File: config.mk
export PLATFORM = asap7
export DESIGN_NAME = softmax_controller
export DESIGN_NICKNAME = d
export VERILOG_FILES = /design/src/rtl/softmax_pkg.sv /design/src/rtl/softmax_valid_pipe.sv /design/src/rtl/softmax_controller.sv
export SDC_FILE = /design/constraint.sdc
export NUM_CORES = 1
export LEC_CHECK = 0
export CAP_MARGIN = 20
export CORE_MARGIN = 1.2
export CORE_UTILIZATION = 61
export CORNER = BC
export CTS_BUF_LIST = BUFx8_ASAP7_75t_R
export DETAILED_ROUTE_END_ITERATION = 16
export DONT_BUFFER_PORTS = 1
export GPL_TIMING_DRIVEN = 0
export PLACE_DENSITY = 0.79
export SLEW_MARGIN = 20
export SYNTH_ARGS = -nofsm -noshare
export SYNTH_HDL_FRONTEND = slang
export SYNTH_SLANG_ARGS = --single-unit
File: constraint.sdc
# times in ps, capacitances in fF
create_clock -name clk -period 400 [get_ports clk]
set_input_delay 40 -clock clk [delete_from_list [all_inputs] [get_ports clk]]
set_output_delay 40 -clock clk [all_outputs]
set_load 1 [all_outputs]
File: src/rtl/softmax_pkg.sv
// rtl/softmax_pkg.sv - softmax controller phase encoding, default parameters and length rule
package softmax_pkg;

    localparam int N_MAX_DEF   = 16;
    localparam int ADDR_W_DEF  = 4;
    localparam int EXP_LAT_DEF = 4;
    localparam int DIV_LAT_DEF = 6;

    typedef enum logic [2:0] {
        ST_IDLE       = 3'd0,
        ST_MAX        = 3'd1,
        ST_SUM        = 3'd2,
        ST_DRAIN_SUM  = 3'd3,
        ST_NORM       = 3'd4,
        ST_DRAIN_NORM = 3'd5,
        ST_DONE       = 3'd6
    } state_e;

    function automatic logic len_ok(input int unsigned len, input int unsigned n_max);
        return (len != 0) && (len <= n_max);
    endfunction

endpackage

File: src/rtl/softmax_valid_pipe.sv
// rtl/softmax_valid_pipe.sv - fixed-depth {valid, addr} delay line, flushed by reset
module softmax_valid_pipe #(
    parameter int DEPTH = 5,
    parameter int AW    = 4
) (
    input  logic          clk,
    input  logic          resetn,
    input  logic          valid_i,
    input  logic [AW-1:0] addr_i,
    output logic          valid_o,
    output logic [AW-1:0] addr_o,
    output logic          pending_o
);

    logic [DEPTH-1:0] vld_q;
    logic [AW-1:0]    addr_q [DEPTH];

    always_ff @(posedge clk) begin
        if (!resetn) begin
            vld_q <= '0;
            for (int i = 0; i < DEPTH; i++) addr_q[i] <= '0;
        end else begin
            vld_q[0]  <= valid_i;
            addr_q[0] <= addr_i;
            for (int i = 1; i < DEPTH; i++) begin
                vld_q[i]  <= vld_q[i-1];
                addr_q[i] <= addr_q[i-1];
            end
        end
    end

    assign valid_o = vld_q[DEPTH-1];
    assign addr_o  = addr_q[DEPTH-1];

    // Tags still in flight behind the output stage; zero means the line empties next cycle.
    always_comb begin
        pending_o = 1'b0;
        for (int i = 0; i < DEPTH - 1; i++) pending_o = pending_o | vld_q[i];
    end

endmodule

File: src/rtl/softmax_controller.sv
// rtl/softmax_controller.sv - softmax pass sequencer; SOFTMAX_MAX_SUB_EN enables the max pass
module softmax_controller
    import softmax_pkg::*;
#(
    parameter int N_MAX   = N_MAX_DEF,
    parameter int ADDR_W  = ADDR_W_DEF,
    parameter int EXP_LAT = EXP_LAT_DEF,
    parameter int DIV_LAT = DIV_LAT_DEF
) (
    input  logic              clk,
    input  logic              reset,
    input  logic              start,
    input  logic [ADDR_W:0]   len,
    output logic              busy,
    output logic              done,
    output logic              err,
    output logic              rd_en,
    output logic [ADDR_W-1:0] rd_addr,
    output logic              max_en,
    output logic              max_clr,
    output logic              sub_max_en,
    output logic              acc_en,
    output logic              acc_clr,
    output logic              div_en,
    output logic              wr_en,
    output logic [ADDR_W-1:0] wr_addr,
    output logic [2:0]        phase
);

    state_e            state_q, state_d;
    logic [ADDR_W-1:0] cnt_q, cnt_d;
    logic [ADDR_W:0]   len_q, len_d;
    logic              last_elem, start_ok;

    logic              exp_in_valid, exp_out_valid, exp_pending;
    logic [ADDR_W-1:0] exp_out_addr;
    logic              wr_out_valid, wr_pending;
    logic [ADDR_W-1:0] wr_out_addr;

    logic              busy_d, done_d, err_d, rd_en_d, max_en_d, max_clr_d, sub_max_en_d;
    logic              acc_en_d, acc_clr_d, div_en_d, wr_en_d;
    logic [ADDR_W-1:0] rd_addr_d, wr_addr_d;

    assign last_elem    = ({1'b0, cnt_q} == (len_q - 1'b1));
    assign start_ok     = len_ok(32'(len), N_MAX);
    assign exp_in_valid = (state_q == ST_SUM) || (state_q == ST_NORM);

    softmax_valid_pipe #(.DEPTH(1 + EXP_LAT), .AW(ADDR_W)) u_exp_pipe (
        .clk       (clk),
        .resetn    (reset),
        .valid_i   (exp_in_valid),
        .addr_i    (cnt_q),
        .valid_o   (exp_out_valid),
        .addr_o    (exp_out_addr),
        .pending_o (exp_pending)
    );

    softmax_valid_pipe #(.DEPTH(DIV_LAT), .AW(ADDR_W)) u_div_pipe (
        .clk       (clk),
        .resetn    (reset),
        .valid_i   (div_en_d),
        .addr_i    (exp_out_addr),
        .valid_o   (wr_out_valid),
        .addr_o    (wr_out_addr),
        .pending_o (wr_pending)
    );

    always_ff @(posedge clk) begin
        if (!reset) begin
            state_q    <= ST_IDLE;
            cnt_q      <= '0;
            len_q      <= '0;
            busy       <= 1'b0;
            done       <= 1'b0;
            err        <= 1'b0;
            rd_en      <= 1'b0;
            rd_addr    <= '0;
            max_en     <= 1'b0;
            max_clr    <= 1'b0;
            sub_max_en <= 1'b0;
            acc_en     <= 1'b0;
            acc_clr    <= 1'b0;
            div_en     <= 1'b0;
            wr_en      <= 1'b0;
            wr_addr    <= '0;
            phase      <= ST_IDLE;
        end else begin
            state_q    <= state_d;
            cnt_q      <= cnt_d;
            len_q      <= len_d;
            busy       <= busy_d;
            done       <= done_d;
            err        <= err_d;
            rd_en      <= rd_en_d;
            rd_addr    <= rd_addr_d;
            max_en     <= max_en_d;
            max_clr    <= max_clr_d;
            sub_max_en <= sub_max_en_d;
            acc_en     <= acc_en_d;
            acc_clr    <= acc_clr_d;
            div_en     <= div_en_d;
            wr_en      <= wr_en_d;
            wr_addr    <= wr_addr_d;
            phase      <= state_q;
        end
    end

    // Drain exits one cycle early: the last tag leaves the output stage on the transition edge.
    always_comb begin
        state_d = state_q;
        cnt_d   = cnt_q;
        len_d   = len_q;
        case (state_q)
            ST_IDLE: begin
                cnt_d = '0;
                if (start && start_ok) begin
                    len_d = len;
`ifdef SOFTMAX_MAX_SUB_EN
                    state_d = ST_MAX;
`else
                    state_d = ST_SUM;
`endif
                end
            end
`ifdef SOFTMAX_MAX_SUB_EN
            ST_MAX: begin
                cnt_d = last_elem ? '0 : cnt_q + 1'b1;
                if (last_elem) state_d = ST_SUM;
            end
`endif
            ST_SUM: begin
                cnt_d = last_elem ? '0 : cnt_q + 1'b1;
                if (last_elem) state_d = ST_DRAIN_SUM;
            end
            ST_DRAIN_SUM: begin
                if (!exp_pending) state_d = ST_NORM;
            end
            ST_NORM: begin
                cnt_d = last_elem ? '0 : cnt_q + 1'b1;
                if (last_elem) state_d = ST_DRAIN_NORM;
            end
            ST_DRAIN_NORM: begin
                if (!exp_pending && !exp_out_valid && !wr_pending) state_d = ST_DONE;
            end
            ST_DONE: state_d = ST_IDLE;
            default: state_d = ST_IDLE;
        endcase
    end

    always_comb begin
        busy_d    = (state_q != ST_IDLE) && (state_q != ST_DONE);
        done_d    = (state_q == ST_DONE);
        err_d     = (state_q == ST_IDLE) && start && !start_ok;
        rd_en_d   = exp_in_valid;
        rd_addr_d = '0;
`ifdef SOFTMAX_MAX_SUB_EN
        rd_en_d      = exp_in_valid || (state_q == ST_MAX);
        max_en_d     = (state_q == ST_MAX);
        max_clr_d    = (state_q == ST_MAX) && (cnt_q == '0);
        sub_max_en_d = exp_in_valid;
`else
        max_en_d     = 1'b0;
        max_clr_d    = 1'b0;
        sub_max_en_d = 1'b0;
`endif
        if (rd_en_d) rd_addr_d = cnt_q;
        acc_en_d  = exp_out_valid && ((state_q == ST_SUM) || (state_q == ST_DRAIN_SUM));
        acc_clr_d = acc_en_d && (exp_out_addr == '0);
        div_en_d  = exp_out_valid && ((state_q == ST_NORM) || (state_q == ST_DRAIN_NORM));
        wr_en_d   = wr_out_valid;
        wr_addr_d = wr_out_valid ? wr_out_addr : '0;
    end

endmodule

==> results of run 1 <==
-- synth_stat cells (all sizes together) --
cell type  number
OA22            1
NAND3           1
AO21            9
AND3           16
OAI21           1
NAND2           8
BUF            13
XNOR2           4
DFFHQN         84
XOR2            2
AND2           59
AND5            1
AND4            8
AOI211          1
OR4             3
OA21            4
NOR3            1
OR2             2
TIELO           1
NOR2            4
INV            85
OA211           7
-- report_power, final --
group / internal, mW / switching (mW)
Combinational: 0.0697 / 0.0713
Clock: 0.108 / 0.108
Sequential: 0.353 / 0.0134
-- per-stage QoR --
stage / std cells / worst slack (ps) / utilization [%]
finish: 392 / 218 / 68.7
global route: 392 / 211 / 68.7
CTS: 392 / 219 / 68.7
detailed placement: 377 / 205 / 65.8
global placement: 377 / 207 / 65.8
floorplan: 317 / 214 / -
-- cells by family after synthesis --
group,share of synthesized area [%]
AOI/OAI and AO/OA,5.81
other,0.104
buffers and inverters,11.1
xor gates and xnor gates,2.32
DFF,58.1
and+or+nand+nor,22.6
-- worst max-delay path by stage --
stage | endpoint | start
floorplan | state_q[0]$_SDFFE_PN0P_ | len[3]
global placement | state_q[0]$_SDFFE_PN0P_ | len[3]
detailed placement | state_q[0]$_SDFFE_PN0P_ | len[3]
CTS | cnt_q[2]$_SDFFE_PN0P_ | len_q[2]$_SDFFE_PN0P_
global route | cnt_q[1]$_SDFFE_PN0P_ | len_q[2]$_SDFFE_PN0P_
finish | cnt_q[1]$_SDFFE_PN0P_ | len_q[2]$_SDFFE_PN0P_
-- sequential cells by signal, indices dropped and copies added, names as in the netlist, 3 cells and up --
register,flops
phase,3
u_div_pipe.addr_q,24
u_exp_pipe.addr_q,20
u_div_pipe.vld_q,6
rd_addr,4
u_exp_pipe.vld_q,5
wr_addr,4
cnt_q,4
len_q,5
state_q,3
-- routing by layer --
layer / routed length (µm) / share of wire, % / vias up / global-route usage, %
M7: 0 / 0 / - / 0
M4: 46 / 9.0 / 24 / 3.26
M2: 183 / 36 / 1097 / 11.3
M6: 0 / 0 / 0 / 0
M3: 261 / 51 / 91 / 12.7
M1: - / - / 945 / -
M5: 22 / 4.3 / 0 / 2.87
-- layout make-up --
cell class	instances	area (µm²)
clock buffer	9	1.57
inverter	85	3.72
tap	60	1.75
clock inverter	6	0.394
tie	3	0.131
buffer	13	0.962
fill	346	20.9
sequential	84	24.5
multi-input combinational	132	13.0
-- critical path, stage by stage (launching register included) --
cell	delay (ps)
DFFHQNx1	47
XNOR2x1	24
NOR3x1	15
OA211x2	23
OA22x2	21
OAI21x1	15
AND4x2	27
==> impl_metrics.json, run 1 <==
{
  "fp.dieW_um": 10.7,
  "required_ps": 433,
  "clk_pin_slew_ps": 12,
  "antennaDiodeCount": 0,
  "via_per_inst": 5.50,
  "finalClockSkew_ps": 2.24,
  "clock_path_buffers": 2,
  "ys_ff_latch": 84,
  "core_um2": 66.9,
  "powerDensity_nw_per_um2": 15700,
  "postCtsHoldBufs": 0,
  "start_util_pct": 63.0,
  "maxSlewViolCount": 0,
  "path_class": "register to register",
  "whs_endpoint": "phase[1]$_SDFF_PN0_",
  "period_needed_ps": 182,
  "cp_max_fo": 4,
  "dr.pass1.iters": 3,
  "power_mw": 0.723,
  "drive_above_1_share_pct": 33.4,
  "top_level_ports": 30,
  "drt-initial-drc-count": 51,
  "hp-start": "reset",
  "postCtsSetupBuffers": 0,
  "hold_path.class": "primary input to register",
  "synthTopCellsByArea": "DFFHQNx1 (58%), AND2x2 (12%), INVx1 (8.8%)",
  "ys_types": 27,
  "setup_viol": 0,
  "synth_warnings": 2,
  "die_height_um": 10.7,
  "fin_setup_tns_ps": 0,
  "r2r_setup_slack_ps": 218,
  "layout_commonest_cell": "INVx1",
  "arrival_ps": 215,
  "whs_ps": 2.82,
  "grt_max_degree": 14,
  "r2r_end": "cnt_q[1]$_SDFFE_PN0P_",
  "gp_congestion": 0.516,
  "synth.yosys.seq_area_share_pct": 58.1,
  "remaining_drc_errors": 0,
  "r2r-start": "len_q[2]$_SDFFE_PN0P_",
  "irDropWorstVdd_mv": 4.35,
  "final-hold-violation-count": 0,
  "wl_per_cell_um": 1.31,
  "synth.avg_cell_area_um2": 0.134,
  "fin_crit_sh_pct": 45.6,
  "worstSetupStartpointType": "register",
  "syn_to_final_growth_pct": 9.02,
  "status": "finished clean",
  "post-dp-hpwl_um": 388,
  "drt.antenna.violating_nets": 0,
  "syn_area_um2": 42.2,
  "insertion_delay_ps": 40,
  "ctsResizeCount": 0,
  "cts_num_sinks": 84,
  "wirelength_um": 513,
  "max_freq_ghz": 5.49,
  "die_area_um2": 115,
  "power.leakage_nw": 28.1,
  "postPlaceCellArea_um2": 44.0,
  "cts_buffers": 9,
  "final_area_um2": 46.0,
  "grt_pass1_vias": 2070,
  "syn_inst": 315,
  "end_kind": "register",
  "cts_htree_levels": 3,
  "rows": 30,
  "tritoncts": "built",
  "grt_use_total_pct": 6.15,
  "rsz0062_at_grt": "false",
  "num_vias": 2157,
  "cts-root-buf": "BUFx8",
  "worst_slew_pin_slew_ps": 45.7,
  "synth_top_area_share_pct": 58.1,
  "grt_pass1_wl_um": 873,
  "rr_worst_depth": 6,
  "port_buffers": 0,
  "fin_nets": 336,
  "cap_violations": 0,
  "holdPathStages": 1,
  "final_cell_mix": "INVx1 (86), DFFHQNx1 (84), AND2x2 (59)",
  "grt-ovfl-total": 0,
  "synth_top_cell_by_area": "DFFHQNx1",
  "maxSlewHeadroom_pct": 85.7
}
Power figures use the tool's default switching activity.
==> inputs of run 2 (changes only) <==
--- a/config.mk
+++ b/config.mk
@@ -7,7 +7,7 @@
 export LEC_CHECK = 0
 export CAP_MARGIN = 20
 export CORE_MARGIN = 1.2
-export CORE_UTILIZATION = 61
+export CORE_UTILIZATION = 58
 export CORNER = BC
 export CTS_BUF_LIST = BUFx8_ASAP7_75t_R
 export DETAILED_ROUTE_END_ITERATION = 16
==> constraint.sdc (replaced) <==
# times in ps, capacitances in fF
create_clock -name clk -period 160 [get_ports clk]
set_input_delay 16 -clock clk [delete_from_list [all_inputs] [get_ports clk]]
set_output_delay 16 -clock clk [all_outputs]
set_load 1 [all_outputs]
==> run 2 against run 1 <==
Against the previous run: the run now ends with negative setup slack unresolved; core utilization down 0.95 points; global-route usage down 0.17 points; worst hold slack better by 0.42 ps; sequential share of layout area down 2.3 points; power rose to 2.6 times the previous value; register-to-register slack worse by 240 ps; sequential cell count unchanged; non-clock buffer count up 24; via count up 3.5%; critical path type unchanged; largest cell class unchanged.
==> impl_metrics.json, run 2 (same netlist as run 1, synthesis figures left out) <==
{
  "multiInputGateArea_um2": 13.0,
  "worst_slew_pin_slew_ps": 41.2,
  "worstSetupStartpointType": "register",
  "period_needed_ps": 179,
  "tritoncts": "built",
  "top_register": "u_div_pipe.addr_q",
  "required_ps": 192,
  "power.leakage_nw": 29.9,
  "cts_buffers": 9,
  "num_vias": 2233,
  "crit_chain": "XNOR2x1, AND3x1, OA211x2, OA22x2, OAI21x1, AND4x2",
  "topRoutingLayerUsed": "M5",
  "top_regs": "u_div_pipe.addr_q x24, u_exp_pipe.addr_q x20, u_div_pipe.vld_q x6",
  "irDropWorstVdd_mv": 12.0,
  "fin_setup_tns_ps": -85.8,
  "arrival_ps": 211,
  "slowest_stage": "DFFHQNx1",
  "final-hold-violation-count": 0,
  "drt.antenna.violating_nets": 0,
  "wl_m3_um": 285,
  "violations": "negative setup slack",
  "maxSlewHeadroom_pct": 87.1,
  "cp_max_fo": 4,
  "largest_reg_flops": 24,
  "start_util_pct": 59.4,
  "remaining_drc_errors": 0,
  "dr_wl_m4_um": 48,
  "fp.dieW_um": 10.9,
  "drive_above_1_share_pct": 38.6,
  "max_freq_ghz": 5.60,
  "post-dp-hpwl_um": 383,
  "setup_slack_ps": -18.6,
  "status": "finished with violations",
  "grt-ovfl-total": 0,
  "grt_use_total_pct": 5.98,
  "end_kind": "register",
  "layout_commonest_cell": "INVx1",
  "cp_slowest_stage_delay_ps": 45,
  "dr.pass1.iters": 4,
  "antennaDiodeCount": 0,
  "finalClockSkew_ps": 2.98,
  "die_height_um": 10.9,
  "grt_max_degree": 13,
  "cap_violations": 0,
  "fin_nets": 360,
  "regArea_um2": 24.5,
  "cts_htree_levels": 3,
  "final_cell_mix": "INVx1 (86), DFFHQNx1 (83), AND2x2 (59)",
  "wl_m2_um": 201,
  "rsz0062_at_grt": "true",
  "critical_path.top_delay_family": "compound AO/OA/AOI/OAI gates",
  "power_mw": 1.88,
  "powerDensity_nw_per_um2": 39000,
  "cts_num_sinks": 84,
  "core_um2": 71.0,
  "via_per_inst": 5.35,
  "hold_path.class": "primary input to register",
  "fin_crit_sh_pct": 112,
  "wirelength_um": 556,
  "drt-initial-drc-count": 65,
  "wl_per_cell_um": 1.33,
  "critPathBufInv": 0,
  "rows": 31,
  "clk_pin_slew_ps": 12,
  "postPlaceCellArea_um2": 44.1,
  "cts-root-buf": "BUFx8",
  "clock_path_buffers": 2,
  "fillCellCount": 353,
  "maxSlewViolCount": 0,
  "gp_congestion": 0.501,
  "insertion_delay_ps": 40,
  "die_area_um2": 119,
  "syn_to_final_growth_pct": 14.0,
  "path_class": "register to register",
  "grt_pass1_vias": 2191,
  "top_level_ports": 30,
  "final_area_um2": 48.1,
  "grt_pass1_wl_um": 926,
  "port_buffers": 0,
  "setup_viol": 6
}
==> run 2: changes by cell type in the layout (fill, tap and decap cells not counted), sizes merged <==
cell,delta
BUF,+26
INV,-3
==> run 2: report_power, final <==
part | internal [mW] | leakage [nW] | switching, mW | total [mW]
sequential | 0.883 | 13.9 | 0.0311 | 0.914
combinational | 0.201 | 14.2 | 0.189 | 0.390
clock | 0.316 | 1.77 | 0.255 | 0.572
==> run 2: worst paths after layout <==
| check | slack (ps) | end | from | cells after the start |
|---|---|---|---|---|
| setup reg to reg | -19 | cnt_q[2]$_SDFFE_PN0P_ | len_q[2]$_SDFFE_PN0P_ | 6 |
| hold / removal | 3 | done$_SDFF_PN0_ | reset | 3 |
| hold reg to reg | 34 | wr_addr[0]$_SDFF_PN0_ | u_div_pipe.addr_q[5][0]$_SDFF_PN0_ | 1 |
| setup / recovery | -19 | cnt_q[2]$_SDFFE_PN0P_ | len_q[2]$_SDFFE_PN0P_ | 6 |
==> run 2: cell type report <==
class	instances	area share, %
Buffer	13	2.03
Tap cell	62	3.76
Clock buffer	11	4.00
Multi-Input combinational cell	132	27.1
Sequential cell	84	51.0
Tie cell	3	0.273
Timing Repair Buffer	24	3.76
Inverter	85	7.73
Clock inverter	3	0.364
==> run 2: what timing repair did <==
action	in CTS	in global routing
gates resized for setup	2	2
setup endpoints to repair	7	8
endpoints found under the hold margin	32	0
pin swaps	4	4
setup buffers	2	2
hold buffers	20	0
==> run 2: worst register-to-register path, delay by kind of cell (launching register included) <==
| family | cells | stage delay [ps] |
|---|---|---|
| xor gates and xnor gates | 1 | 24 |
| and+or+nand+nor | 2 | 44 |
| AOI/OAI and AO/OA | 3 | 59 |
| DFF | 1 | 45 |
==> run 2: per-stage QoR <==
stage | hold WS, ps | utilization, % | cells | setup WS (ps)
2_1_floorplan | 19.9 | - | 317 | -18.8
3_3_place_gp | 21.5 | 62.1 | 379 | -26.5
3_5_place_dp | 21.5 | 62.1 | 379 | -27.6
4_1_cts | 3.03 | 67.4 | 415 | -17.7
5_1_grt | 2.81 | 67.8 | 417 | -22.9
6_report | 3.24 | 67.8 | 417 | -18.6
==> run 2: routing by layer <==
metal	GRT usage [%]	up-vias
M1	-	991
M5	2.12	0
M2	10.7	1134
M6	0	0
M7	0	-
M3	12.9	83
M4	3.34	25
==> inputs of run 3 (changes only) <==
--- a/config.mk
+++ b/config.mk
@@ -18,3 +18,4 @@
 export SYNTH_ARGS = -nofsm -noshare
 export SYNTH_HDL_FRONTEND = slang
 export SYNTH_SLANG_ARGS = --single-unit
+export TNS_END_PERCENT = 10
==> run 3 against run 2 <==
Against the previous run: the run still ends with negative setup slack unresolved; sequential power hardly changed; register-to-register slack hardly changed; clock skew is 0.54 ps lower; non-clock buffer count is 3 lower; critical path depth stayed put; die area stayed put; fmax is 0.52% higher; worst setup slack better by 0.92 ps; core utilization is 0.14 points lower; largest cell class unchanged.
==> impl_metrics.json, run 3 (same netlist as run 1, synthesis figures left out) <==
{
  "via_per_inst": 5.42,
  "remaining_drc_errors": 0,
  "place_ws_ps": -26.6,
  "wl_per_cell_um": 1.29,
  "rsz0062_at_grt": "true",
  "required_ps": 193,
  "fp.dieW_um": 10.9,
  "grt_pass1_wl_um": 921,
  "cap_violations": 0,
  "final-hold-violation-count": 0,
  "multiInputGateArea_um2": 13.0,
  "path_class": "register to register",
  "maxSlewViolCount": 0,
  "num_vias": 2254,
  "fin_nets": 357,
  "cts_htree_levels": 3,
  "arrival_ps": 210,
  "top_register": "u_div_pipe.addr_q",
  "start_util_pct": 59.4,
  "clk_pin_slew_ps": 13,
  "setup_slack_ps": -17.7,
  "power_mw": 1.88,
  "dr.pass1.iters": 2,
  "top_regs": "u_div_pipe.addr_q x24, u_exp_pipe.addr_q x20, u_div_pipe.vld_q x6",
  "violations": "negative setup slack",
  "drt-initial-drc-count": 70,
  "cts_num_sinks": 84,
  "post-dp-hpwl_um": 374,
  "die_area_um2": 119,
  "max_freq_ghz": 5.63,
  "status": "finished with violations",
  "critical_path.top_delay_family": "compound AO/OA/AOI/OAI gates",
  "cp_slowest_stage_delay_ps": 45,
  "largest_reg_flops": 24,
  "port_buffers": 0,
  "critPathBufInv": 0,
  "regArea_um2": 24.5,
  "cp_max_fo": 4,
  "syn_to_final_growth_pct": 13.8,
  "power.leakage_nw": 29.8,
  "maxSlewHeadroom_pct": 87.1,
  "grt_use_total_pct": 5.89,
  "insertion_delay_ps": 41,
  "grt-ovfl-total": 0,
  "fin_crit_sh_pct": 111,
  "hold_path.class": "primary input to register",
  "finalClockSkew_ps": 2.44,
  "powerDensity_nw_per_um2": 39300,
  "worst_slew_pin_slew_ps": 41.2,
  "core_um2": 71.0,
  "end_kind": "register",
  "setup_viol": 6,
  "drt.antenna.violating_nets": 0,
  "irDropWorstVdd_mv": 10.4,
  "drive_above_1_share_pct": 39.0,
  "worstSetupStartpointType": "register",
  "die_height_um": 10.9,
  "gp_congestion": 0.516,
  "layout_commonest_cell": "INVx1",
  "cts-root-buf": "BUFx8",
  "grt_pass1_vias": 2233,
  "antennaDiodeCount": 0,
  "grt_max_degree": 16,
  "fillCellCount": 368,
  "cts_buffers": 9,
  "tritoncts": "built",
  "top_level_ports": 30,
  "wirelength_um": 535,
  "slowest_stage": "DFFHQNx1",
  "postPlaceCellArea_um2": 44.1,
  "crit_chain": "XNOR2x1, AND3x1, OA211x2, OA22x2, OAI21x1, AND4x2",
  "rows": 31,
  "clock_path_buffers": 2,
  "period_needed_ps": 178,
  "final_cell_mix": "INVx1 (84), DFFHQNx1 (83), AND2x2 (59)",
  "final_area_um2": 48.0
}
run 3: cell count changes in the layout (fill, tap and decap cells not counted), sizes merged:
| cell | change |
|---|---|
| INV | +4 |
| BUF | -5 |
run 3: area by class of cell:
class / instances / share of cell area, %
repair buffers: 21 / 3.31
flip-flops and latches: 84 / 51.1
well taps: 62 / 3.77
plain buffers: 13 / 2.04
multi-input cells: 132 / 27.2
inverters: 85 / 7.78
clock buffers: 9 / 3.28
tie cells: 3 / 0.273
clock inverters: 7 / 1.31
run 3: layer usage:
metal / track usage (%) / wire, µm
M2: 11.7 / 209
M3: 12.2 / 267
M4: 2.58 / 41
M5: 2.26 / 17
M6: 0 / 0
M7: 0 / 0
run 3: power breakdown:
group          switching (mW)  leakage, nW  internal (mW)  total, mW
Sequential             0.0335         13.9          0.881      0.915
Combinational           0.185         14.1          0.195      0.380
Clock                   0.306         1.84          0.284      0.589
run 3: through the flow:
stage	instances	util [%]	hold slack [ps]	TNS, ps
after global placement	379	62.1	21.2	-129
after global routing	416	67.6	5.93	-106
after CTS	414	67.3	0.309	-75.4
after floorplan	317	-	19.9	-80.4
after detailed placement	379	62.1	21.0	-145
final	416	67.6	6.90	-79.2
run 3: worst reg2reg max path, stage delays in order (launching register included):
cell	delay (ps)
DFFHQNx1	45
XNOR2x1	24
AND3x1	17
OA211x2	22
OA22x2	21
OAI21x1	15
AND4x2	27
run 3: path summary, 6_finish.rpt:
check	cells after the start	slack [ps]	to	from
worst max-delay path	6	-18	cnt_q[2]$_SDFFE_PN0P_	len_q[2]$_SDFFE_PN0P_
worst min-delay path	3	7	len_q[3]$_SDFFE_PN0P_	len[3]
worst max register to register	6	-18	cnt_q[2]$_SDFFE_PN0P_	len_q[2]$_SDFFE_PN0P_
worst min register to register	1	33	wr_addr[3]$_SDFF_PN0_	u_div_pipe.addr_q[5][3]$_SDFF_PN0_
run 3: timing repair:
item / in CTS / in global routing
setup endpoints to repair: 7 / 8
resized for setup: 2 / 4
setup buffers: 2 / 1
endpoints found under the hold margin: 34 / 3
pin swaps: 5 / 1
hold buffers: 17 / 1
